The PDK used here is ASAP7 with modified .lib files: the timing, capacitance and power values were changed, while the .lef, .gds and wire RC files are unchanged. All results below are for the modified .lib, and differ from what the original PDK gives.

File: src/rtl/misalign_splitter.sv
// Misaligned-access splitter between the MEM stage and the load/store buffer.
// Aligned requests pass through combinationally. A misaligned load becomes two
// aligned word loads whose data is merged, shifted and extended here. A
// misaligned store becomes a series of byte stores. Only one downstream
// transaction is ever outstanding.
module misalign_splitter #(
  parameter int unsigned XLEN             = 32,
  parameter bit          ALLOW_MISALIGNED = 1'b1
) (
  input  logic            clk_i,
  input  logic            rst_ni,
  input  logic            flush_i,
  input  logic            up_valid_i,
  input  logic [XLEN-1:0] up_addr_i,
  input  logic            up_rw_i,
  input  logic [1:0]      up_size_i,
  input  logic [XLEN-1:0] up_data_i,
  input  logic            up_sign_i,
  output logic            up_ready_o,
  output logic            up_rsp_valid_o,
  output logic [XLEN-1:0] up_rsp_data_o,
  output logic            misalign_fault_o,
  output logic            down_valid_o,
  output logic [XLEN-1:0] down_addr_o,
  output logic            down_rw_o,
  output logic [1:0]      down_size_o,
  output logic [XLEN-1:0] down_data_o,
  output logic            down_sign_o,
  input  logic            down_ready_i,
  input  logic            down_rsp_valid_i,
  input  logic [XLEN-1:0] down_rsp_data_i
);

  localparam logic [1:0] SZ_BYTE = 2'd1;
  localparam logic [1:0] SZ_HALF = 2'd2;
  localparam logic [1:0] SZ_WORD = 2'd3;

  typedef enum logic [2:0] {
    IDLE, LD_LO, WT_LO, LD_HI, WT_HI, ST_ISS, ST_WT, DRAIN
  } state_e;

  state_e          state_q, state_d;
  logic [XLEN-1:0] addr_q, addr_d;
  logic [XLEN-1:0] data_q, data_d;
  logic [XLEN-1:0] lo_q, lo_d;
  logic [1:0]      size_q, size_d;
  logic [1:0]      cnt_q, cnt_d;
  logic            sign_q, sign_d;
  logic            rw_q, rw_d;

  logic            up_misaligned;
  logic [XLEN-1:0] base_addr;
  logic [XLEN-1:0] merged_word;
  logic [XLEN-1:0] load_result;
  logic [7:0]      store_byte;
  logic [1:0]      last_cnt;

  // Datapath helpers: misalignment detect, word merge/extend, store byte select.
  always_comb begin
    up_misaligned = ((up_size_i == SZ_HALF) && up_addr_i[0]) ||
                    ((up_size_i == SZ_WORD) && (up_addr_i[1:0] != 2'b00));
    base_addr     = {addr_q[XLEN-1:2], 2'b00};
    merged_word   = XLEN'({down_rsp_data_i, lo_q} >> {addr_q[1:0], 3'b000});
    if (size_q == SZ_HALF) begin
      load_result = {{(XLEN-16){sign_q & merged_word[15]}}, merged_word[15:0]};
    end else begin
      load_result = merged_word;
    end
    store_byte = 8'(data_q >> {cnt_q, 3'b000});
    last_cnt   = (size_q == SZ_HALF) ? 2'd1 : 2'd3;
  end

  // Next-state and output logic; outputs are forced low while reset is asserted.
  always_comb begin
    // NOTE: every signal written here gets a default first so no path can infer a latch.
    state_d          = state_q;
    addr_d           = addr_q;
    data_d           = data_q;
    lo_d             = lo_q;
    size_d           = size_q;
    cnt_d            = cnt_q;
    sign_d           = sign_q;
    rw_d             = rw_q;
    up_ready_o       = 1'b0;
    up_rsp_valid_o   = 1'b0;
    up_rsp_data_o    = '0;
    misalign_fault_o = 1'b0;
    down_valid_o     = 1'b0;
    down_addr_o      = '0;
    down_rw_o        = 1'b0;
    down_size_o      = 2'b00;
    down_data_o      = '0;
    down_sign_o      = 1'b0;

    unique case (state_q)
      IDLE: begin
        if (up_valid_i && up_misaligned) begin
          // A misaligned request during a flush is simply not taken.
          if (!flush_i) begin
            up_ready_o = 1'b1;
            if (ALLOW_MISALIGNED) begin
              addr_d  = up_addr_i;
              data_d  = up_data_i;
              size_d  = up_size_i;
              sign_d  = up_sign_i;
              rw_d    = up_rw_i;
              cnt_d   = 2'd0;
              state_d = up_rw_i ? ST_ISS : LD_LO;
            end else begin
              misalign_fault_o = 1'b1;
            end
          end
        end else begin
          down_valid_o   = up_valid_i;
          down_addr_o    = up_addr_i;
          down_rw_o      = up_rw_i;
          down_size_o    = up_size_i;
          down_data_o    = up_data_i;
          down_sign_o    = up_sign_i;
          up_ready_o     = down_ready_i;
          up_rsp_valid_o = down_rsp_valid_i && !flush_i;
          up_rsp_data_o  = down_rsp_data_i;
          // A request that slips out with the flush still owes a response.
          if (flush_i && up_valid_i && down_ready_i) state_d = DRAIN;
        end
      end

      LD_LO, LD_HI: begin
        down_valid_o = 1'b1;
        down_addr_o  = (state_q == LD_LO) ? base_addr : base_addr + XLEN'(4);
        down_size_o  = SZ_WORD;
        if (down_ready_i) begin
          if (flush_i)                state_d = DRAIN;
          else if (state_q == LD_LO)  state_d = WT_LO;
          else                        state_d = WT_HI;
        end else if (flush_i) begin
          state_d = IDLE;
        end
      end

      WT_LO: begin
        if (flush_i) begin
          state_d = down_rsp_valid_i ? IDLE : DRAIN;
        end else if (down_rsp_valid_i) begin
          lo_d    = down_rsp_data_i;
          state_d = LD_HI;
        end
      end

      WT_HI: begin
        if (flush_i) begin
          state_d = down_rsp_valid_i ? IDLE : DRAIN;
        end else if (down_rsp_valid_i) begin
          up_rsp_valid_o = 1'b1;
          up_rsp_data_o  = load_result;
          state_d        = IDLE;
        end
      end

      ST_ISS: begin
        down_valid_o = 1'b1;
        down_addr_o  = addr_q + XLEN'(cnt_q);
        down_rw_o    = rw_q;
        down_size_o  = SZ_BYTE;
        down_data_o  = XLEN'(store_byte);
        if (down_ready_i) begin
          state_d = flush_i ? DRAIN : ST_WT;
        end else if (flush_i) begin
          state_d = IDLE;
        end
      end

      ST_WT: begin
        if (flush_i) begin
          state_d = down_rsp_valid_i ? IDLE : DRAIN;
        end else if (down_rsp_valid_i) begin
          if (cnt_q == last_cnt) begin
            up_rsp_valid_o = 1'b1;
            state_d        = IDLE;
          end else begin
            cnt_d   = cnt_q + 2'd1;
            state_d = ST_ISS;
          end
        end
      end

      DRAIN: begin
        if (down_rsp_valid_i) state_d = IDLE;
      end

      default: state_d = IDLE;
    endcase

    if (!rst_ni) begin
      up_ready_o       = 1'b0;
      up_rsp_valid_o   = 1'b0;
      up_rsp_data_o    = '0;
      misalign_fault_o = 1'b0;
      down_valid_o     = 1'b0;
      down_addr_o      = '0;
      down_rw_o        = 1'b0;
      down_size_o      = 2'b00;
      down_data_o      = '0;
      down_sign_o      = 1'b0;
    end
  end

  // State and latched-request registers.
  always_ff @(posedge clk_i or negedge rst_ni) begin
    // NOTE: non-blocking assignments so every register samples pre-edge values.
    if (!rst_ni) begin
      state_q <= IDLE;
      addr_q  <= '0;
      data_q  <= '0;
      lo_q    <= '0;
      size_q  <= 2'b00;
      cnt_q   <= 2'd0;
      sign_q  <= 1'b0;
      rw_q    <= 1'b0;
    end else begin
      state_q <= state_d;
      addr_q  <= addr_d;
      data_q  <= data_d;
      lo_q    <= lo_d;
      size_q  <= size_d;
      cnt_q   <= cnt_d;
      sign_q  <= sign_d;
      rw_q    <= rw_d;
    end
  end

endmodule
File: config.mk
export PLATFORM = asap7
export DESIGN_NAME = misalign_splitter
export DESIGN_NICKNAME = d
export VERILOG_FILES = /design/src/rtl/misalign_splitter.sv
export SDC_FILE = /design/constraint.sdc
export NUM_CORES = 1
export LEC_CHECK = 0
export BC_NLDM_LIB_FILES = /design/modified/asap7sc7p5t_AO_RVT_FF_nldm_211120.lib /design/modified/asap7sc7p5t_INVBUF_RVT_FF_nldm_220122.lib /design/modified/asap7sc7p5t_OA_RVT_FF_nldm_211120.lib /design/modified/asap7sc7p5t_SIMPLE_RVT_FF_nldm_211120.lib /design/modified/asap7sc7p5t_SEQ_RVT_FF_nldm_220123.lib
export BUFFER_PORTS_ARGS = -buffer_cell BUFx2_ASAP7_75t_R
export CORE_MARGIN = 1
export CORE_UTILIZATION = 40
export CORNER = BC
export DETAILED_ROUTE_END_ITERATION = 16
export GPL_TIMING_DRIVEN = 0
export PLACE_DENSITY = 0.6
export SETUP_SLACK_MARGIN = 30.0
export SLEW_MARGIN = 20
export SYNTH_ARGS = -nofsm -noshare
export SYNTH_HDL_FRONTEND = slang
export SYNTH_SLANG_ARGS = --single-unit
export TNS_END_PERCENT = 20
File: constraint.sdc
# times in ps, capacitances in fF
create_clock -name clk_i -period 530 [get_ports clk_i]
set_input_delay 0 -clock clk_i [delete_from_list [all_inputs] [get_ports clk_i]]
set_output_delay 0 -clock clk_i [all_outputs]
set_load 2 [all_outputs]
File: asap7_excerpts/config.mk
# Some lines of asap7/config.mk
# The design's config.mk overrides what is set with ?=.
export DONT_USE_CELLS          = *x1p*_ASAP7* *xp*_ASAP7*
export DONT_USE_CELLS          += SDF* ICG*
export MIN_ROUTING_LAYER       ?= M2
export MIN_CLK_ROUTING_LAYER   ?= M4
export MAX_ROUTING_LAYER       ?= M7
File: asap7_excerpts/tech.lef
# Some lines of asap7/lef/asap7_tech_1x_201209.lef
LAYER M1
  TYPE ROUTING ;
  DIRECTION VERTICAL ;
  PITCH 0.036 ;
  WIDTH 0.018 ;
END M1
LAYER M2
  TYPE ROUTING ;
  DIRECTION HORIZONTAL ;
  WIDTH 0.018 ;
  PITCH 0.045 0.036 ;
END M2
LAYER M3
  TYPE ROUTING ;
  DIRECTION VERTICAL ;
  PITCH 0.036 ;
  WIDTH 0.018 ;
END M3
LAYER M4
  TYPE ROUTING ;
  DIRECTION HORIZONTAL ;
  PITCH 0.048 ;
  WIDTH 0.024 ;
END M4
LAYER M5
  TYPE ROUTING ;
  DIRECTION VERTICAL ;
  PITCH 0.048 ;
  WIDTH 0.024 ;
END M5
LAYER M6
  TYPE ROUTING ;
  DIRECTION HORIZONTAL ;
  PITCH 0.064 ;
  WIDTH 0.032 ;
END M6
LAYER M7
  TYPE ROUTING ;
  DIRECTION VERTICAL ;
  PITCH 0.064 ;
  WIDTH 0.032 ;
  TYPE ROUTING ;
  DIRECTION VERTICAL ;
END M7
# Some lines of asap7/lef/asap7sc7p5t_28_R_1x_220121a.lef
SITE asap7sc7p5t
  CLASS CORE ;
  SIZE 0.054 BY 0.270 ;
END asap7sc7p5t
File: asap7_excerpts/setRC.tcl
# Some lines of asap7/setRC.tcl
# kohm/um and fF/um, for estimates until the routed wires are extracted.
set_layer_rc -layer M2 -resistance 4.62311E-02 -capacitance 1.84542E-01
set_layer_rc -layer M3 -resistance 3.63251E-02 -capacitance 1.53955E-01
set_layer_rc -layer M4 -resistance 2.03083E-02 -capacitance 1.89434E-01
set_layer_rc -layer M5 -resistance 1.93005E-02 -capacitance 1.71593E-01
set_layer_rc -layer M6 -resistance 1.18619E-02 -capacitance 1.76146E-01
set_layer_rc -layer M7 -resistance 1.25311E-02 -capacitance 1.47030E-01
set_wire_rc -signal -resistance 3.23151E-02 -capacitance 1.73323E-01
set_wire_rc -clock -resistance 5.13971E-02 -capacitance 1.44549E-01
File: asap7_excerpts/modified/cells.lib
/* Modified .lib (not the original ASAP7 values) */
/* Excerpt of the modified library that the flow read. It holds, for a selection of cell families,
   the type with the most total area after synthesis of the first run. It also covers part of the
   worst setup path after synthesis of the first run. Delay tables are given for some arcs of that
   path, cut to the rows and columns near its slews and loads. Where several tables fit an arc's
   edges, the slowest sets its delay; tables that set no delay on this path are left out. The other
   tables are samples, cut to their first index points. All files have the units and conditions of
   the first. Everything else is left out. */
/* /design/modified/asap7sc7p5t_AO_RVT_FF_nldm_211120.lib (modified) */
library (asap7sc7p5t_AO_RVT_FF_nldm_211120) {
  delay_model : table_lookup;
  capacitive_load_unit (1,ff);
  leakage_power_unit : "1pW";
  time_unit : "1ps";
  voltage_unit : "1V";
  nom_voltage : 0.77;
  lu_table_template (delay_template_7x7_x1) {
    variable_1 : input_net_transition;
    variable_2 : total_output_net_capacitance;
  }
  power_lut_template (power_template_7x7_x1) {
    variable_1 : input_transition_time;
    variable_2 : total_output_net_capacitance;
  }
  cell (AO21x1_ASAP7_75t_R) {
    area : 0.08748;
    leakage_power () {
      value : 57.4106;
    }
    pin (Y) {
      direction : output;
      function : "(A1 * A2) + (B)";
      internal_power () {
        related_pin : "B";
        when : "(!A1 * !A2)";
        rise_power (power_template_7x7_x1) {
          index_1 ("5, 10");
          index_2 ("0.72, 1.44, 2.88");
          values ( \
            "0.102142, 0.106947, 0.111114", \
            "0.0972372, 0.101191, 0.105504" \
          );
        }
      }
    }
    pin (A1) {
      direction : input;
      capacitance : 0.508407;
    }
    pin (A2) {
      direction : input;
      capacitance : 0.520022;
    }
    pin (B) {
      direction : input;
      capacitance : 0.52026;
    }
  }
  cell (AO32x1_ASAP7_75t_R) {
    area : 0.11664;
    pin (Y) {
      direction : output;
      function : "(A1 * A2 * A3) + (B1 * B2)";
      timing () {
        related_pin : "B1";
        timing_sense : positive_unate;
        timing_type : combinational;
        when : "(A1 * A2 * !A3 * B2)";
        cell_fall (delay_template_7x7_x1) {
          index_1 ("5, 10");
          index_2 ("0.72, 1.44");
          values ( \
            "25.1303, 28.1267", \
            "26.735, 29.7637" \
          );
        }
      }
    }
    pin (A1) {
      direction : input;
      capacitance : 0.455865;
    }
    pin (A2) {
      direction : input;
      capacitance : 0.385184;
    }
    pin (A3) {
      direction : input;
      capacitance : 0.424307;
    }
    pin (B1) {
      direction : input;
      capacitance : 0.398445;
    }
    pin (B2) {
      direction : input;
      capacitance : 0.363333;
    }
  }
}
/* /design/modified/asap7sc7p5t_INVBUF_RVT_FF_nldm_220122.lib (modified) */
library (asap7sc7p5t_INVBUF_RVT_FF_nldm_211120) {
  lu_table_template (delay_template_7x7_x1) {
    variable_1 : input_net_transition;
    variable_2 : total_output_net_capacitance;
  }
  cell (BUFx2_ASAP7_75t_R) {
    area : 0.0729;
    leakage_power () {
      value : 72.1922;
    }
    pin (Y) {
      direction : output;
      function : "A";
      timing () {
        related_pin : "A";
        timing_sense : positive_unate;
        timing_type : combinational;
        cell_fall (delay_template_7x7_x1) {
          index_1 ("10, 20, 40");
          index_2 ("2.88, 5.76, 11.52");
          values ( \
            "18.2798, 22.2932, 29.6495", \
            "21.6022, 25.6184, 32.93", \
            "26.7791, 30.9323, 38.3399" \
          );
        }
      }
    }
    pin (A) {
      direction : input;
      capacitance : 0.727073;
    }
  }
  cell (INVx1_ASAP7_75t_R) {
    area : 0.04374;
    leakage_power () {
      value : 24.7883;
    }
    pin (Y) {
      direction : output;
      function : "!A";
      timing () {
        related_pin : "A";
        timing_sense : negative_unate;
        timing_type : combinational;
        cell_fall (delay_template_7x7_x1) {
          index_1 ("20, 40, 80, 160");
          index_2 ("2.88, 5.76, 11.52");
          values ( \
            "17.5179, 25.924, 42.0112", \
            "22.807, 33.2449, 49.9064", \
            "29.3056, 43.4648, 64.7027", \
            "37.4087, 55.9293, 84.7148" \
          );
        }
      }
    }
    pin (A) {
      direction : input;
      capacitance : 0.560647;
    }
  }
}
/* /design/modified/asap7sc7p5t_OA_RVT_FF_nldm_211120.lib (modified) */
library (asap7sc7p5t_OA_RVT_FF_nldm_211120) {
  lu_table_template (delay_template_7x7_x1) {
    variable_1 : input_net_transition;
    variable_2 : total_output_net_capacitance;
  }
  cell (OA211x2_ASAP7_75t_R) {
    area : 0.11664;
    leakage_power () {
      value : 95.5869;
    }
    pin (Y) {
      direction : output;
      function : "(A1 * B * C) + (A2 * B * C)";
      timing () {
        related_pin : "A1";
        timing_sense : positive_unate;
        timing_type : combinational;
        cell_rise (delay_template_7x7_x1) {
          index_1 ("5, 10");
          index_2 ("1.44, 2.88");
          values ( \
            "23.618, 27.1371", \
            "25.35, 28.7523" \
          );
        }
      }
    }
    pin (A1) {
      direction : input;
      capacitance : 0.481638;
    }
    pin (A2) {
      direction : input;
      capacitance : 0.507673;
    }
    pin (B) {
      direction : input;
      capacitance : 0.388945;
    }
    pin (C) {
      direction : input;
      capacitance : 0.398062;
    }
  }
}
/* /design/modified/asap7sc7p5t_SIMPLE_RVT_FF_nldm_211120.lib (modified) */
library (asap7sc7p5t_SIMPLE_RVT_FF_nldm_250407) {
  lu_table_template (delay_template_7x7) {
    variable_1 : input_net_transition;
    variable_2 : total_output_net_capacitance;
  }
  power_lut_template (power_template_7x7) {
    variable_1 : input_transition_time;
    variable_2 : total_output_net_capacitance;
  }
  cell (AND3x1_ASAP7_75t_R) {
    area : 0.08748;
    cell_leakage_power : 54.1651;
    leakage_power () {
      value : 54.1651;
    }
    pin (Y) {
      direction : output;
      function : "(A * B * C)";
      timing () {
        related_pin : "A";
        timing_sense : positive_unate;
        timing_type : combinational;
        cell_rise (delay_template_7x7) {
          index_1 ("5, 10, 20");
          index_2 ("0.72, 1.44");
          values ( \
            "14.912, 17.3356", \
            "16.1008, 18.5109", \
            "18.4573, 20.8801" \
          );
        }
      }
    }
    pin (A) {
      direction : input;
      capacitance : 0.77092;
    }
    pin (B) {
      direction : input;
      capacitance : 0.722687;
    }
    pin (C) {
      direction : input;
      capacitance : 0.761592;
    }
  }
  cell (FAx1_ASAP7_75t_R) {
    area : 0.20412;
    cell_leakage_power : 63.9892;
    leakage_power () {
      value : 63.9892;
    }
    pin (CON) {
      direction : output;
      function : "(!A * !B) + (!A * !CI) + (!B * !CI)";
      timing () {
        related_pin : "CI";
        timing_sense : negative_unate;
        timing_type : combinational;
        when : "(!A * B)";
        cell_rise (delay_template_7x7) {
          index_1 ("5, 10");
          index_2 ("2.88, 5.76, 11.52");
          values ( \
            "28.6674, 45.8429, 80.023", \
            "30.3981, 47.6283, 81.8141" \
          );
        }
      }
    }
    pin (SN) {
      direction : output;
      function : "(A * B * !CI) + (A * !B * CI) + (!A * B * CI) + (!A * !B * !CI)";
    }
    pin (A) {
      direction : input;
      capacitance : 1.92068;
    }
    pin (B) {
      direction : input;
      capacitance : 2.10746;
    }
    pin (CI) {
      direction : input;
      capacitance : 1.55221;
    }
  }
  cell (NAND2x1_ASAP7_75t_R) {
    area : 0.08748;
    cell_leakage_power : 56.9578;
    leakage_power () {
      value : 56.9578;
    }
    pin (Y) {
      direction : output;
      function : "(!A) + (!B)";
      timing () {
        related_pin : "A";
        timing_sense : negative_unate;
        timing_type : combinational;
        cell_rise (delay_template_7x7) {
          index_1 ("5, 10");
          index_2 ("0.72, 1.44, 2.88");
          values ( \
            "7.75494, 9.7572, 13.6493", \
            "9.39398, 11.4082, 15.3268" \
          );
        }
      }
    }
    pin (A) {
      direction : input;
      capacitance : 1.33794;
    }
    pin (B) {
      direction : input;
      capacitance : 1.33988;
    }
  }
  cell (NOR2x1_ASAP7_75t_R) {
    area : 0.08748;
    cell_leakage_power : 38.5332;
    leakage_power () {
      value : 38.5332;
    }
    pin (Y) {
      direction : output;
      function : "(!A * !B)";
      timing () {
        related_pin : "A";
        timing_sense : negative_unate;
        timing_type : combinational;
        cell_rise (delay_template_7x7) {
          index_1 ("5, 10");
          index_2 ("0.72, 1.44");
          values ( \
            "4.94239, 6.31843", \
            "5.83015, 7.25011" \
          );
        }
      }
      internal_power () {
        related_pin : "B";
        rise_power (power_template_7x7) {
          index_1 ("5, 10");
          index_2 ("0.72, 1.44, 2.88");
          values ( \
            "0.489533, 0.500846, 0.509945", \
            "0.476955, 0.486336, 0.4987" \
          );
        }
      }
    }
    pin (A) {
      direction : input;
      capacitance : 1.15481;
    }
    pin (B) {
      direction : input;
      capacitance : 1.17044;
    }
  }
  cell (OR2x2_ASAP7_75t_R) {
    area : 0.08748;
    pin (Y) {
      direction : output;
      function : "(A) + (B)";
      timing () {
        related_pin : "A";
        timing_sense : positive_unate;
        timing_type : combinational;
        cell_fall (delay_template_7x7) {
          index_1 ("5, 10, 20, 40");
          index_2 ("1.44, 2.88");
          values ( \
            "14.2934, 16.4065", \
            "15.3132, 17.4246", \
            "17.2353, 19.3475", \
            "20.1936, 22.3762" \
          );
        }
      }
    }
    pin (A) {
      direction : input;
      capacitance : 0.528189;
    }
    pin (B) {
      direction : input;
      capacitance : 0.526279;
    }
  }
  cell (OR4x1_ASAP7_75t_R) {
    area : 0.10206;
    cell_leakage_power : 56.6808;
    leakage_power () {
      value : 56.6808;
    }
    pin (Y) {
      direction : output;
      function : "(A) + (B) + (C) + (D)";
    }
    pin (A) {
      direction : input;
      capacitance : 0.604376;
    }
    pin (B) {
      direction : input;
      capacitance : 0.564553;
    }
    pin (C) {
      direction : input;
      capacitance : 0.563347;
    }
    pin (D) {
      direction : input;
      capacitance : 0.580008;
    }
  }
  cell (TIEHIx1_ASAP7_75t_R) {
    area : 0.04374;
    cell_leakage_power : 0.415126;
    leakage_power () {
      value : 0.415126;
    }
    pin (H) {
      direction : output;
      function : "1";
    }
  }
  cell (XNOR2x2_ASAP7_75t_R) {
    area : 0.16038;
    cell_leakage_power : 80.2698;
    leakage_power () {
      value : 80.2698;
    }
    pin (Y) {
      direction : output;
      function : "(A * B) + (!A * !B)";
    }
    pin (A) {
      direction : input;
      capacitance : 0.995661;
    }
    pin (B) {
      direction : input;
      capacitance : 0.933193;
    }
  }
  cell (XOR2x2_ASAP7_75t_R) {
    area : 0.16038;
    pin (Y) {
      direction : output;
      function : "(A * !B) + (!A * B)";
      timing () {
        related_pin : "B";
        timing_sense : positive_unate;
        timing_type : combinational;
        when : "!A";
        cell_fall (delay_template_7x7) {
          index_1 ("5, 10, 20");
          index_2 ("1.44, 2.88");
          values ( \
            "18.9561, 21.5589", \
            "20.1634, 22.7648", \
            "22.5159, 25.1152" \
          );
        }
      }
    }
    pin (A) {
      direction : input;
      capacitance : 0.91616;
    }
    pin (B) {
      direction : input;
      capacitance : 0.995201;
    }
  }
}
/* /design/modified/asap7sc7p5t_SEQ_RVT_FF_nldm_220123.lib (modified) */
library (asap7sc7p5t_SEQ_RVT_FF_nldm_220123) {
  lu_table_template (delay_template_7x7) {
    variable_1 : input_net_transition;
    variable_2 : total_output_net_capacitance;
  }
  power_lut_template (passive_power_template_7x1) {
    variable_1 : input_transition_time;
  }
  cell (DFFASRHQNx1_ASAP7_75t_R) {
    area : 0.37908;
    leakage_power () {
      value : 116.309;
    }
    pin (QN) {
      direction : output;
      function : "IQN";
      timing () {
        related_pin : "CLK";
        timing_sense : non_unate;
        timing_type : rising_edge;
        cell_fall (delay_template_7x7) {
          index_1 ("5, 10");
          index_2 ("2.88, 5.76");
          values ( \
            "37.4053, 45.1119", \
            "38.6356, 46.3399" \
          );
        }
      }
    }
    pin (CLK) {
      direction : input;
      capacitance : 0.427679;
      internal_power () {
        when : "(!D * !RESETN * !SETN * !QN)";
        rise_power (passive_power_template_7x1) {
          index_1 ("5, 10, 20");
          values ( \
            "0.22746, 0.224169, 0.220981" \
          );
        }
      }
    }
    pin (D) {
      direction : input;
      capacitance : 0.529915;
    }
    pin (RESETN) {
      direction : input;
      capacitance : 0.682473;
    }
    pin (SETN) {
      direction : input;
      capacitance : 0.989791;
    }
    ff (IQN,IQNN) {
      clear : "!SETN";
      clocked_on : "CLK";
      next_state : "!D";
      preset : "!RESETN";
    }
  }
}
Results with the modified .lib:
== The excerpt's cells in the synthesized netlist of the first run ==
{| class="wikitable"
|+ Cells by type
! cell type !! count !! area of all instances (µm²)
|-
| DFFASRHQNx1 || 105 || 39.803
|-
| AO21x1 || 155 || 13.559
|-
| NOR2x1 || 115 || 10.060
|-
| BUFx2 || 109 || 7.946
|-
| AO32x1 || 53 || 6.182
|-
| AND3x1 || 57 || 4.986
|-
| NAND2x1 || 52 || 4.549
|-
| OA211x2 || 31 || 3.616
|-
| OR4x1 || 33 || 3.368
|-
| INVx1 || 66 || 2.887
|-
| OR2x2 || 27 || 2.362
|-
| XNOR2x2 || 12 || 1.925
|-
| XOR2x2 || 10 || 1.604
|-
| FAx1 || 1 || 0.204
|-
| TIEHIx1 || 1 || 0.044
|-
| types not in the excerpt (30) || 234 || 27.717
|-
| total || 1061 || 130.812
|}

== Worst setup path after synthesis of the first run, arc by arc ==
No wires, ideal clock.

* Path type: register to output
* Launch clock arrival: 0.0 ps

{| class="wikitable"
|+ Arcs
! cell type !! pins !! edges !! input transition (ps) !! output load (fF) !! arc delay (ps) !! output arrival (ps)
|-
| DFFASRHQNx1 || CLK to QN || rise to fall || 0.0 || 3.57 || 38.0 || 38.0
|-
| BUFx2 || A to Y || fall to fall || 24.1 || 4.84 || 25.4 || 63.5
|-
| BUFx2 || A to Y || fall to fall || 16.4 || 6.28 || 25.1 || 88.5
|-
| OR2x2 || A to Y || fall to fall || 19.8 || 1.55 || 17.4 || 105.9
|-
| FAx1 || CI to CON || fall to rise || 7.3 || 3.84 || 35.2 || 141.0
|-
| INVx1 || A to Y || rise to fall || 69.1 || 4.55 || 35.1 || 176.2
|-
| OR5x1 || A to Y || fall to fall || 44.7 || 1.68 || 32.9 || 209.1
|-
| BUFx6f || A to Y || fall to fall || 14.6 || 7.45 || 18.2 || 227.3
|-
| XOR2x2 || B to Y || fall to fall || 10.5 || 0.40 || 18.4 || 245.7
|-
| AO32x1 || B1 to Y || fall to fall || 6.0 || 0.52 || 24.6 || 270.4
|-
| AO21x2 || B to Y || fall to fall || 9.8 || 2.00 || 24.9 || 295.3
|}

* Arrival: 295.3 ps
* Data required time: 530.0 ps
* Path slack: 234.7 ps

Results with the modified .lib:
==> results of run 1 <==
-- power breakdown --
group / internal, mW / switching [mW]
Clock: 0.0635 / 0.104
Sequential: 0.358 / 0.194
Combinational: 0.896 / 0.798
Total: 1.32 / 1.10
-- state kept, by name, summed over array words and instances, names as in the netlist --
signal	flops
data_q	32
cnt_q	2
lo_q	32
size_q	2
sign_q	1
rw_q	1
state_q	3
addr_q	32
-- metrics by stage --
stage               area [µm²]  power, mW  std cells
floorplan                135.4      1.687       1165
CTS                      179.2      2.378       1829
global placement         154.3      1.979       1504
finish                   184.5      2.415       1902
global route             184.5      2.495       1902
detailed placement       155.2      1.987       1506
-- area by class of cell --
cell class,instances,area [µm²],area share [%]
plain buffers,121,9.258,5.018
clock buffers,11,1.152,0.6243
clock inverters,5,0.4520,0.2450
inverters,68,3.003,1.628
multi-input cells,765,78.66,42.63
flip-flops and latches,105,39.80,21.57
well taps,132,3.849,2.086
tie cells,106,4.636,2.513
repair buffers,589,43.68,23.68
-- cells by family after synthesis --
logic type,count (synthesis),synth area share [%]
DFF,105,30.43
and+or+nand+nor,388,27.44
other,2,0.06687
adders and majority gates,1,0.1560
AOI/OAI and AO/OA,353,29.70
buffers and inverters,189,9.374
xor gates and xnor gates,23,2.831
-- routing by layer --
metal | track usage [%] | wire (µm) | vias up
M1 | - | - | 5104
M2 | 30.66 | 1637 | 7488
M3 | 26.29 | 2220 | 1124
M4 | 3.598 | 529 | 168
M5 | 3.733 | 168 | 0
M6 | 0 | 0 | 0
M7 | 0 | 0 | -
-- critical path, cell delays in order, from the launching register on --
cell,delay (ps)
DFFASRHQNx1,45
BUFx2,30
BUFx2,31
OR2x2,19
FAx1,45
INVx1,48
OR5x1,37
BUFx6f,18
XOR2x2,20
AO32x1,26
AO21x2,23
BUFx2,17
-- final timing paths --
| check | from | to | slack [ps] | depth (start not counted) |
|---|---|---|---|---|
| min in group asynchronous | rst_ni | lo_q[6]$_DFFE_PN0P_ | 13 | 6 |
| min | down_rsp_data_i[10] | lo_q[10]$_DFFE_PN0P_ | 2 | 5 |
| max reg2reg | state_q[1]$_DFFE_PN0P_ | addr_q[6]$_DFFE_PN0P_ | 277 | 7 |
| min reg2reg | size_q[1]$_DFFE_PN0P_ | size_q[1]$_DFFE_PN0P_ | 55 | 2 |
| max in group asynchronous | rst_ni | addr_q[19]$_DFFE_PN0P_ | 443 | 7 |
| max | addr_q[0]$_DFFE_PN0P_ | down_addr_o[14] | 104 | 11 |
-- what timing repair did --
| action | in CTS | in global routing |
|---|---|---|
| setup buffers | 0 | 0 |
| resized for setup | 0 | 0 |
| hold buffers | 307 | 73 |
| endpoints found under the hold margin | 207 | 71 |
-- placed cells by master, fill, tap and decap left out, drive strengths merged, types with 4 or more instances in the layout --
cell type  count
BUF          721
AO21         156
NOR2         115
DFFASRHQN    105
TIEHI        105
INV           73
AND3          57
AO32          53
NAND2         52
AND2          41
OR4           34
OR3           32
OA211         31
OR2           27
OA21          24
OAI21         18
AOI21         15
XNOR2         13
XOR2          10
OAI22          9
OA33           8
NAND3          8
AO33           8
AO221          8
NOR3           7
AOI211         6
AND4           6
AO222          6
OR5            5
AND5           4
==> reports/metrics.cfg, run 1 <==
[status]
status = finished clean

[cells_and_area]
n_fill_cell = 1904
nets = 1872
area_growth_pct = 41.04
final_util_pct = 57.40
drive_gt1_share_pct = 51.02
n_antenna_cell = 0

[sta]
hold_viol_final = 0
period_share_pct = 80.33
finalMaxSlewViolations = 0
max_freq_mhz = 2349
relSlewSlack_pct = 68.78
setup_viol_count_final = 0
fin_skew_ps = 4.415
worst_slack_ps = 104.3
fin_tns_setup_ps = 0
layout_min_cycle_time_ps = 425.7
timing.hold.ws_ps = 2.490
worst_pin_slew_ps = 99.91
rsz0062_at_grt = no

[die]
core_um2 = 321.4
dieArea_um2 = 403.3
die_y_um = 20.08
num_rows = 66
die_w_um = 20.08
start_util_pct = 40.70
num_io_pins = 210

[synthesis]
async_flop_share_pct = 100.0
synth-main-ff-cell = DFFASRHQNx1
ys_seq_area_share_pct = 30.43
postSynthAreaPerCell_um2 = 0.1233
yosysMostFrequentCell = AO21x1
synth_top_cell_by_area = DFFASRHQNx1
synth-warning-count = 1
synthesis.instances = 1061
synth_commonest_cells = AO21x1 (155), NOR2x1 (115), BUFx2 (109)
synthDistinctLibCells = 45
synth_area_um2 = 130.8
synth_top_area_share_pct = 30.43
ys_seq_elements = 105
synth_area_leaders = DFFASRHQNx1 (30%), AO21x1 (10%), NOR2x1 (7.7%), BUFx2 (6.1%), AO32x1 (4.7%)

[clocking]
clockBufferDepth = 2
clockRootBuffer = BUFx4
h-tree-depth = 3
clock-sinks = 105
cts_made_buffers = 9
cts_tree = done
path_clk_slew_ps = 24
clkLatencyLatePin_ps = 59

[placed_design]
dpl.hpwl_um = 3203
dp_slack_ps = 175.2
gp_congestion = 0.5953
io_buffers = 207

[setup_path]
crit_fanout = 10
worstPathArrival_ps = 426
end_kind = primary output
worst_setup_path_start_kind = flip-flop
criticalPathCategory = reg2out
required_ps = 530

[hold_path]
hp-class = in2reg

[power]
ir_drop_v = 0.003390
power_density_mw_per_mm2 = 13090
leakagePower_nw = 81.71

[drt]
drc = 0
routed_wl_um = 4555
drt_first_pass_iters = 4
post_drt_wl_per_cell_um = 2.395
drtAntennaViolNets = 0
via_per_inst = 7.300
vias = 13880
drtIter0Drc = 412

[global_routing]
grt_max_degree = 51
grt_first_pass_wirelength_um = 6626
grt_pass1_vias = 12180
grt_util_all_layers_pct = 13.17
grt-ovfl-total = 0

[flow_run]
maxCapViolCount = 0

Note: power is estimated with default switching activity, not from simulation.
==> run 2: changes to the inputs <==
--- a/config.mk
+++ b/config.mk
@@ -5,6 +5,7 @@
 export SDC_FILE = /design/constraint.sdc
 export NUM_CORES = 1
 export LEC_CHECK = 0
+export ABC_AREA = 1
 export BC_NLDM_LIB_FILES = /design/modified/asap7sc7p5t_AO_RVT_FF_nldm_211120.lib /design/modified/asap7sc7p5t_INVBUF_RVT_FF_nldm_220122.lib /design/modified/asap7sc7p5t_OA_RVT_FF_nldm_211120.lib /design/modified/asap7sc7p5t_SIMPLE_RVT_FF_nldm_211120.lib /design/modified/asap7sc7p5t_SEQ_RVT_FF_nldm_220123.lib
 export BUFFER_PORTS_ARGS = -buffer_cell BUFx2_ASAP7_75t_R
 export CORE_MARGIN = 1
@@ -12,7 +13,7 @@
 export CORNER = BC
 export DETAILED_ROUTE_END_ITERATION = 16
 export GPL_TIMING_DRIVEN = 0
-export PLACE_DENSITY = 0.6
+export PLACE_DENSITY = 0.59
 export SETUP_SLACK_MARGIN = 30.0
 export SLEW_MARGIN = 20
 export SYNTH_ARGS = -nofsm -noshare
==> constraint.sdc (replaced) <==
# times in ps, capacitances in fF
create_clock -name clk_i -period 430 [get_ports clk_i]
set_input_delay 0 -clock clk_i [delete_from_list [all_inputs] [get_ports clk_i]]
set_output_delay 0 -clock clk_i [all_outputs]
set_load 2 [all_outputs]
Results with the modified .lib:
==> run 2 against run 1 <==
  * Sequential power up 20%
  * Final area is 9.6% higher
  * Core utilization is 2.5 points lower
  * Cell count up 9.6%
  * Sequential share of layout area decreased by 1.9 points
  * Count of clock-buffer cells in the layout stayed put
  * Global-route usage down 0.74 points
==> reports/metrics.cfg, run 2 <==
[sta]
layout_min_cycle_time_ps = 382.8
fin_skew_ps = 4.755
finalMaxSlewViolations = 0
worst_pin_slew_ps = 101.1
setup_viol_count_final = 0
rsz0062_at_grt = no
period_share_pct = 89.02
relSlewSlack_pct = 68.42
max_freq_mhz = 2612
hold_viol_final = 0
timing.hold.ws_ps = 2.822
fin_tns_setup_ps = 0

[cells_and_area]
reg.largest.list = addr_q x32, data_q x32, lo_q x32
final_cell_area_um2 = 202.2
final_common_cell = BUFx2
final_cell_mix = BUFx2 (602), NOR2x1 (296), NAND2x1 (130)
n_antenna_cell = 0
area_growth_pct = 35.81
n_fill_cell = 2224
nets = 2045
drive_gt1_share_pct = 45.65

[placed_design]
dpl.hpwl_um = 3453
place_area_um2 = 173.6
gp_congestion = 0.5896
io_buffers = 208

[die]
num_rows = 71
num_io_pins = 210
start_util_pct = 40.39
core_um2 = 368.5
die_y_um = 21.29
die_w_um = 21.29
dieArea_um2 = 453.3

[setup_path]
crit_top_cell = NOR2x1
crit_fanout = 10
reg2reg_slack_ps = 203
reg2reg_depth = 7
end_kind = primary output
worstPathArrival_ps = 383
worst_setup_path_start_kind = flip-flop
reg2reg_to = lo_q[8]$_DFFE_PN0P_
r2r_start = state_q[1]$_DFFE_PN0P_
path_cells = BUFx6f > BUFx2 > NOR2x1 > INVx1 > FAx1 > INVx2 > NOR2x1 > INVx2 > NOR2x1 > NAND2x2 > NOR2x1 > AOI21x1 > NOR3x1 > NOR3x1 > NOR2x1 > BUFx2
slowest_stage = DFFASRHQNx1
required_ps = 430
criticalPathCategory = reg2out
critPathMaxStageDelay_ps = 44

[synthesis]
synth_area_um2 = 148.9
synthesis.instances = 1251
async_flop_share_pct = 100.0
synthDistinctLibCells = 41
ys_seq_area_share_pct = 26.74
postSynthAreaPerCell_um2 = 0.1190
synth-warning-count = 1
synth-main-ff-cell = DFFASRHQNx1
synth_top_cell_by_area = DFFASRHQNx1
synth_commonest_cells = NOR2x1 (296), NAND2x1 (131), DFFASRHQNx1 (105)
synth_top_area_share_pct = 26.74
ys_seq_elements = 105
yosysMostFrequentCell = NOR2x1
synth_area_leaders = DFFASRHQNx1 (27%), NOR2x1 (17%), NAND2x1 (7.7%), NOR3x1 (6.2%), OA21x2 (5.5%)

[drt]
drt_first_pass_iters = 4
vias = 13940
post_drt_wl_per_cell_um = 2.257
drc = 0
via_per_inst = 6.685
drtAntennaViolNets = 0
routed_wl_um = 4706
drtIter0Drc = 209

[hold_path]
hold_path_startpoint = up_sign_i
hold_depth = 5
hp-class = in2reg
min_to = sign_q$_DFFE_PN0P_

[global_routing]
grt_first_pass_wirelength_um = 7054
grt-ovfl-total = 0
grt_max_degree = 47
grt_pass1_vias = 12940
grt_util_all_layers_pct = 12.43

[clocking]
clkLatencyLatePin_ps = 60
path_clk_slew_ps = 25
cts_made_buffers = 9
h-tree-depth = 3
clockBufferDepth = 2
cts_tree = done
clock-sinks = 105
clockRootBuffer = BUFx4

[status]
status = finished clean

[power]
leakagePower_nw = 90.52
power_density_mw_per_mm2 = 16140
ir_drop_v = 0.003799

[flow_run]
maxCapViolCount = 0

==> run 2: changes by cell type in the layout (fill, tap and decap cells not counted), sizes merged, moves of 46 or more <==
cell   previous run  this run
AO32             53         2
BUF             721       658
INV              73       119
NAND2            52       141
NOR2            115       306
NOR3              7        59
OA21             24        80
==> run 2: critical path, delay by kind of cell, from the launching register on <==
kind,cells,cell delay (ps)
buffers and inverters,6,123
adder cells (fa/ha/maj),1,28
flip-flops,1,44
AND/OR/NAND/NOR,8,102
AO/OA/AOI/OAI,1,17
==> run 2: cells by family (layout without fill, tap and decap cells) <==
logic type | count (synthesis) | count (layout) | share of synthesized area, %
buffers and inverters | 191 | 779 | 8.541
flip-flops | 105 | 105 | 26.74
AND/OR/NAND/NOR | 624 | 624 | 40.64
other | 2 | 106 | 0.05877
XOR/XNOR | 9 | 9 | 0.9892
AO/OA/AOI/OAI | 319 | 319 | 22.90
adder cells (fa/ha/maj) | 1 | 1 | 0.1371
==> run 2: report_power, final <==
part | internal, mW | switching, mW | total, mW
Sequential | 0.436 | 0.227 | 0.663
Combinational | 1.10 | 1.28 | 2.38
Clock | 0.0885 | 0.131 | 0.220
Total | 1.63 | 1.64 | 3.26
==> run 2: metrics by stage <==
stage / instances / power (mW) / utilization (%) / setup slack (ps)
floorplan: 1355 / 2.364 / - / 159.3
global placement: 1705 / 2.740 / 46.87 / 69.19
detailed placement: 1707 / 2.745 / 47.11 / 97.35
CTS: 2070 / 3.248 / 54.55 / 44.16
global route: 2085 / 3.385 / 54.86 / 32.21
finish: 2085 / 3.263 / 54.86 / 47.19
==> run 2: how the worst max path moves through the flow <==
stage,start,endpoint,cells past startpoint
finish,addr_q[0]$_DFFE_PN0P_,down_addr_o[25],16
global route,addr_q[0]$_DFFE_PN0P_,down_addr_o[25],16
CTS,addr_q[0]$_DFFE_PN0P_,down_addr_o[25],16
detailed placement,addr_q[0]$_DFFE_PN0P_,down_addr_o[25],16
global placement,rst_ni,down_addr_o[26],6
floorplan,addr_q[0]$_DFFE_PN0P_,down_addr_o[25],15
==> run 2: layout make-up <==
| type | count | area, µm² | share of cell area, % |
|---|---|---|---|
| well taps | 142 | 4.141 | 2.048 |
| repair buffers | 572 | 42.46 | 21.00 |
| plain buffers | 75 | 7.290 | 3.606 |
| multi-input cells | 953 | 96.32 | 47.64 |
| clock inverters | 5 | 0.8602 | 0.4255 |
| inverters | 116 | 5.424 | 2.683 |
| tie cells | 106 | 4.636 | 2.293 |
| flip-flops and latches | 105 | 39.80 | 19.69 |
| clock buffers | 11 | 1.239 | 0.6130 |
==> run 2: routing by layer <==
metal | up-vias | share of wire, % | track usage (%) | wire length (µm)
M7 | - | 0 | 0 | 0
M6 | 0 | 0 | 0 | 0
M5 | 0 | 2.7 | 2.851 | 129
M4 | 129 | 9.8 | 3.113 | 460
M3 | 830 | 48 | 25.11 | 2264
M2 | 7657 | 39 | 29.50 | 1852
M1 | 5322 | - | - | -
==> run 2: timing repair <==
action,4_1_cts,5_1_grt
cloned,0,0
setup buffers,1,0
hold buffers,346,15
resized for setup,0,1
hold endpoints to repair,173,15
setup endpoints to repair,1,2
==> run 3: changes to the inputs <==
--- a/config.mk
+++ b/config.mk
@@ -8,14 +8,14 @@
 export ABC_AREA = 1
 export BC_NLDM_LIB_FILES = /design/modified/asap7sc7p5t_AO_RVT_FF_nldm_211120.lib /design/modified/asap7sc7p5t_INVBUF_RVT_FF_nldm_220122.lib /design/modified/asap7sc7p5t_OA_RVT_FF_nldm_211120.lib /design/modified/asap7sc7p5t_SIMPLE_RVT_FF_nldm_211120.lib /design/modified/asap7sc7p5t_SEQ_RVT_FF_nldm_220123.lib
 export BUFFER_PORTS_ARGS = -buffer_cell BUFx2_ASAP7_75t_R
-export CORE_MARGIN = 1
+export CORE_MARGIN = 0.5
 export CORE_UTILIZATION = 40
 export CORNER = BC
 export DETAILED_ROUTE_END_ITERATION = 16
 export GPL_TIMING_DRIVEN = 0
 export PLACE_DENSITY = 0.59
 export SETUP_SLACK_MARGIN = 30.0
-export SLEW_MARGIN = 20
+export SLEW_MARGIN = 10
 export SYNTH_ARGS = -nofsm -noshare
 export SYNTH_HDL_FRONTEND = slang
 export SYNTH_SLANG_ARGS = --single-unit
Results with the modified .lib:
==> run 3 against run 2 <==
  * The flow now finishes with violations (hold timing)
  * Die area is 9.2% lower
  * Clock power grew 3%
  * Via count down 0.75%
  * Register-to-register slack about the same
  * Sequential power about the same
  * Final area grew 0.43%
  * Count of clock-buffer cells in the layout increased by 1
  * Setup slack better by 2.6 ps
  * Critical path depth is the same
  * Non-clock buffer count grew 9
  * First-iteration DRC count is 15% higher
  * Wire length shrank 4.2%
==> reports/metrics.cfg, run 3 (synthesized netlist as in run 2, its figures left out) <==
[drt]
drtIter0Drc = 240
drt_first_pass_iters = 4
drc = 0
route.m3.wl_um = 2204
drtAntennaViolNets = 0
via_per_inst = 6.606
wl_m2_um = 1784
post_drt_wl_per_cell_um = 2.152
routed_wl_um = 4507
route.m4.wl_um = 436
vias = 13830

[setup_path]
end_kind = primary output
path_cells = BUFx6f > BUFx2 > NOR2x1 > INVx1 > FAx1 > INVx2 > NOR2x1 > INVx2 > NOR2x1 > NAND2x2 > NOR2x1 > AOI21x1 > NOR3x1 > NOR3x1 > NOR2x1 > BUFx2
crit_top_cell = NOR2x1
worstPathArrival_ps = 380
worst_setup_path_start_kind = flip-flop
crit_fanout = 10
criticalPathCategory = reg2out
slowest_stage = DFFASRHQNx1
required_ps = 430
critPathMaxStageDelay_ps = 45

[power]
clkPwrFrac_pct = 6.9
swShare_pct = 49.95
power_density_mw_per_mm2 = 16100
p_total_mw = 3.269
leakagePower_nw = 90.83
p_int_mw = 1.636
ir_drop_v = 0.004482
switchingPower_mw = 1.633
seqPwrFrac_pct = 20.3
combPwrFrac_pct = 72.8

[placed_design]
dpl.hpwl_um = 3296
place_area_um2 = 173.5
gp_congestion = 0.5857
io_buffers = 208

[hold_path]
hp-class = in2async

[clocking]
cts_made_buffers = 9
clkLatencyLatePin_ps = 58
clock-sinks = 105
clockBufferDepth = 2
h-tree-depth = 3
cts_tree = done
clockRootBuffer = BUFx4
path_clk_slew_ps = 25

[sta]
rsz0062_at_grt = no
setup_viol_count_final = 0
timing.hold.ws_ps = -1.212
worst_pin_slew_ps = 110.7
period_share_pct = 88.42
finalMaxSlewViolations = 0
max_freq_mhz = 2630
layout_min_cycle_time_ps = 380.2
fin_tns_setup_ps = 0
hold_viol_final = 1
relSlewSlack_pct = 65.40
fin_skew_ps = 5.002

[die]
dieArea_um2 = 411.7
core_um2 = 368.5
start_util_pct = 40.39
num_rows = 71
die_w_um = 20.29
num_io_pins = 210
die_y_um = 20.29

[cells_and_area]
regArea_um2 = 39.80
final_cell_mix = BUFx2 (611), NOR2x1 (296), NAND2x1 (130)
final_common_cell = BUFx2
final_cell_area_um2 = 203.0
n_antenna_cell = 0
multi_input_area_um2 = 96.32
drive_gt1_share_pct = 46.00
reg.largest.list = addr_q x32, data_q x32, lo_q x32
area_growth_pct = 36.40
n_fill_cell = 2166
nets = 2054

[global_routing]
grt_first_pass_wirelength_um = 6775
grt_pass1_vias = 12720
grt_util_all_layers_pct = 13.25
grt-ovfl-total = 0
grt_max_degree = 54

[flow_run]
maxCapViolCount = 0

[status]
failed_checks = hold timing
status = finished, violations left

run 3: cell types whose count changed in the layout (fill, tap and decap cells not counted):
| cell | previous run | this run |
|---|---|---|
| BUFx2 | 602 | 611 |
| INVx1 | 102 | 100 |
| BUFx16f | 0 | 1 |
| BUFx24 | 2 | 1 |
| BUFx3 | 23 | 24 |
| CKINVDCx6p67 | 1 | 2 |
| INVx4 | 4 | 5 |
| INVx5 | 1 | 0 |
run 3: routing by layer:
metal  track usage [%]  share of wire [%]  vias up
M1                   -                  -     5341
M2               32.43                 40     7510
M3               26.96                 49      857
M4               2.708                9.7      126
M5               2.308                1.8        0
M6                   0                  0        0
M7                   0                  0        -
run 3: final cells by class:
type / count / area share [%]
Multi-Input combinational cell: 953 / 47.44
Timing Repair Buffer: 581 / 21.18
Sequential cell: 105 / 19.60
Buffer: 75 / 3.590
Inverter: 116 / 2.671
Tie cell: 106 / 2.283
Tap cell: 142 / 2.039
Clock buffer: 12 / 0.6535
Clock inverter: 4 / 0.5457
run 3: power by group through the flow:
| stage | combinational, mW | sequential [mW] | clock (mW) |
|---|---|---|---|
| 2_1_floorplan | 1.73 | 0.635 | 0 |
| 3_3_place_gp | 2.06 | 0.670 | 0 |
| 3_5_place_dp | 2.07 | 0.667 | 0 |
| 4_1_cts | 2.36 | 0.661 | 0.230 |
| 5_1_grt | 2.48 | 0.675 | 0.242 |
| 6_report | 2.38 | 0.663 | 0.226 |
run 3: per-stage QoR:
stage	setup WS, ps	std cells	utilization (%)
2_1_floorplan	159.3	1355	-
3_3_place_gp	71.90	1705	46.87
3_5_place_dp	95.45	1707	47.08
4_1_cts	42.99	2070	54.61
5_1_grt	32.01	2094	55.10
6_report	49.77	2094	55.10
run 3: path summary, 6_finish.rpt:
kind                                        startpoint                     to  slack (ps)  cells past startpoint
max in group asynchronous                       rst_ni  addr_q[3]$_DFFE_PN0P_         351                      6
worst max register to register  state_q[1]$_DFFE_PN0P_    lo_q[8]$_DFFE_PN0P_         203                      7
worst min register to register   size_q[1]$_DFFE_PN0P_  size_q[1]$_DFFE_PN0P_          33                      1
worst min-delay path                            rst_ni   lo_q[15]$_DFFE_PN0P_          -1                      5
min in group clk_i                  down_rsp_data_i[3]    lo_q[3]$_DFFE_PN0P_           3                      5
worst max-delay path             addr_q[0]$_DFFE_PN0P_        down_addr_o[25]          50                     16
run 3: critical path: cells and delay by family (launching register included):
family,cells,cell delay (ps)
buffers and inverters,6,123
AOI/OAI and AO/OA,1,16
DFF,1,45
adders and majority gates,1,28
and+or+nand+nor,8,99
run 3: timing repair:
action / in CTS / in global routing
setup buffers: 1 / 0
endpoints found under the setup margin: 1 / 2
endpoints found under the hold margin: 175 / 24
hold buffers: 346 / 24
gates cloned: 0 / 0
resized for setup: 0 / 1
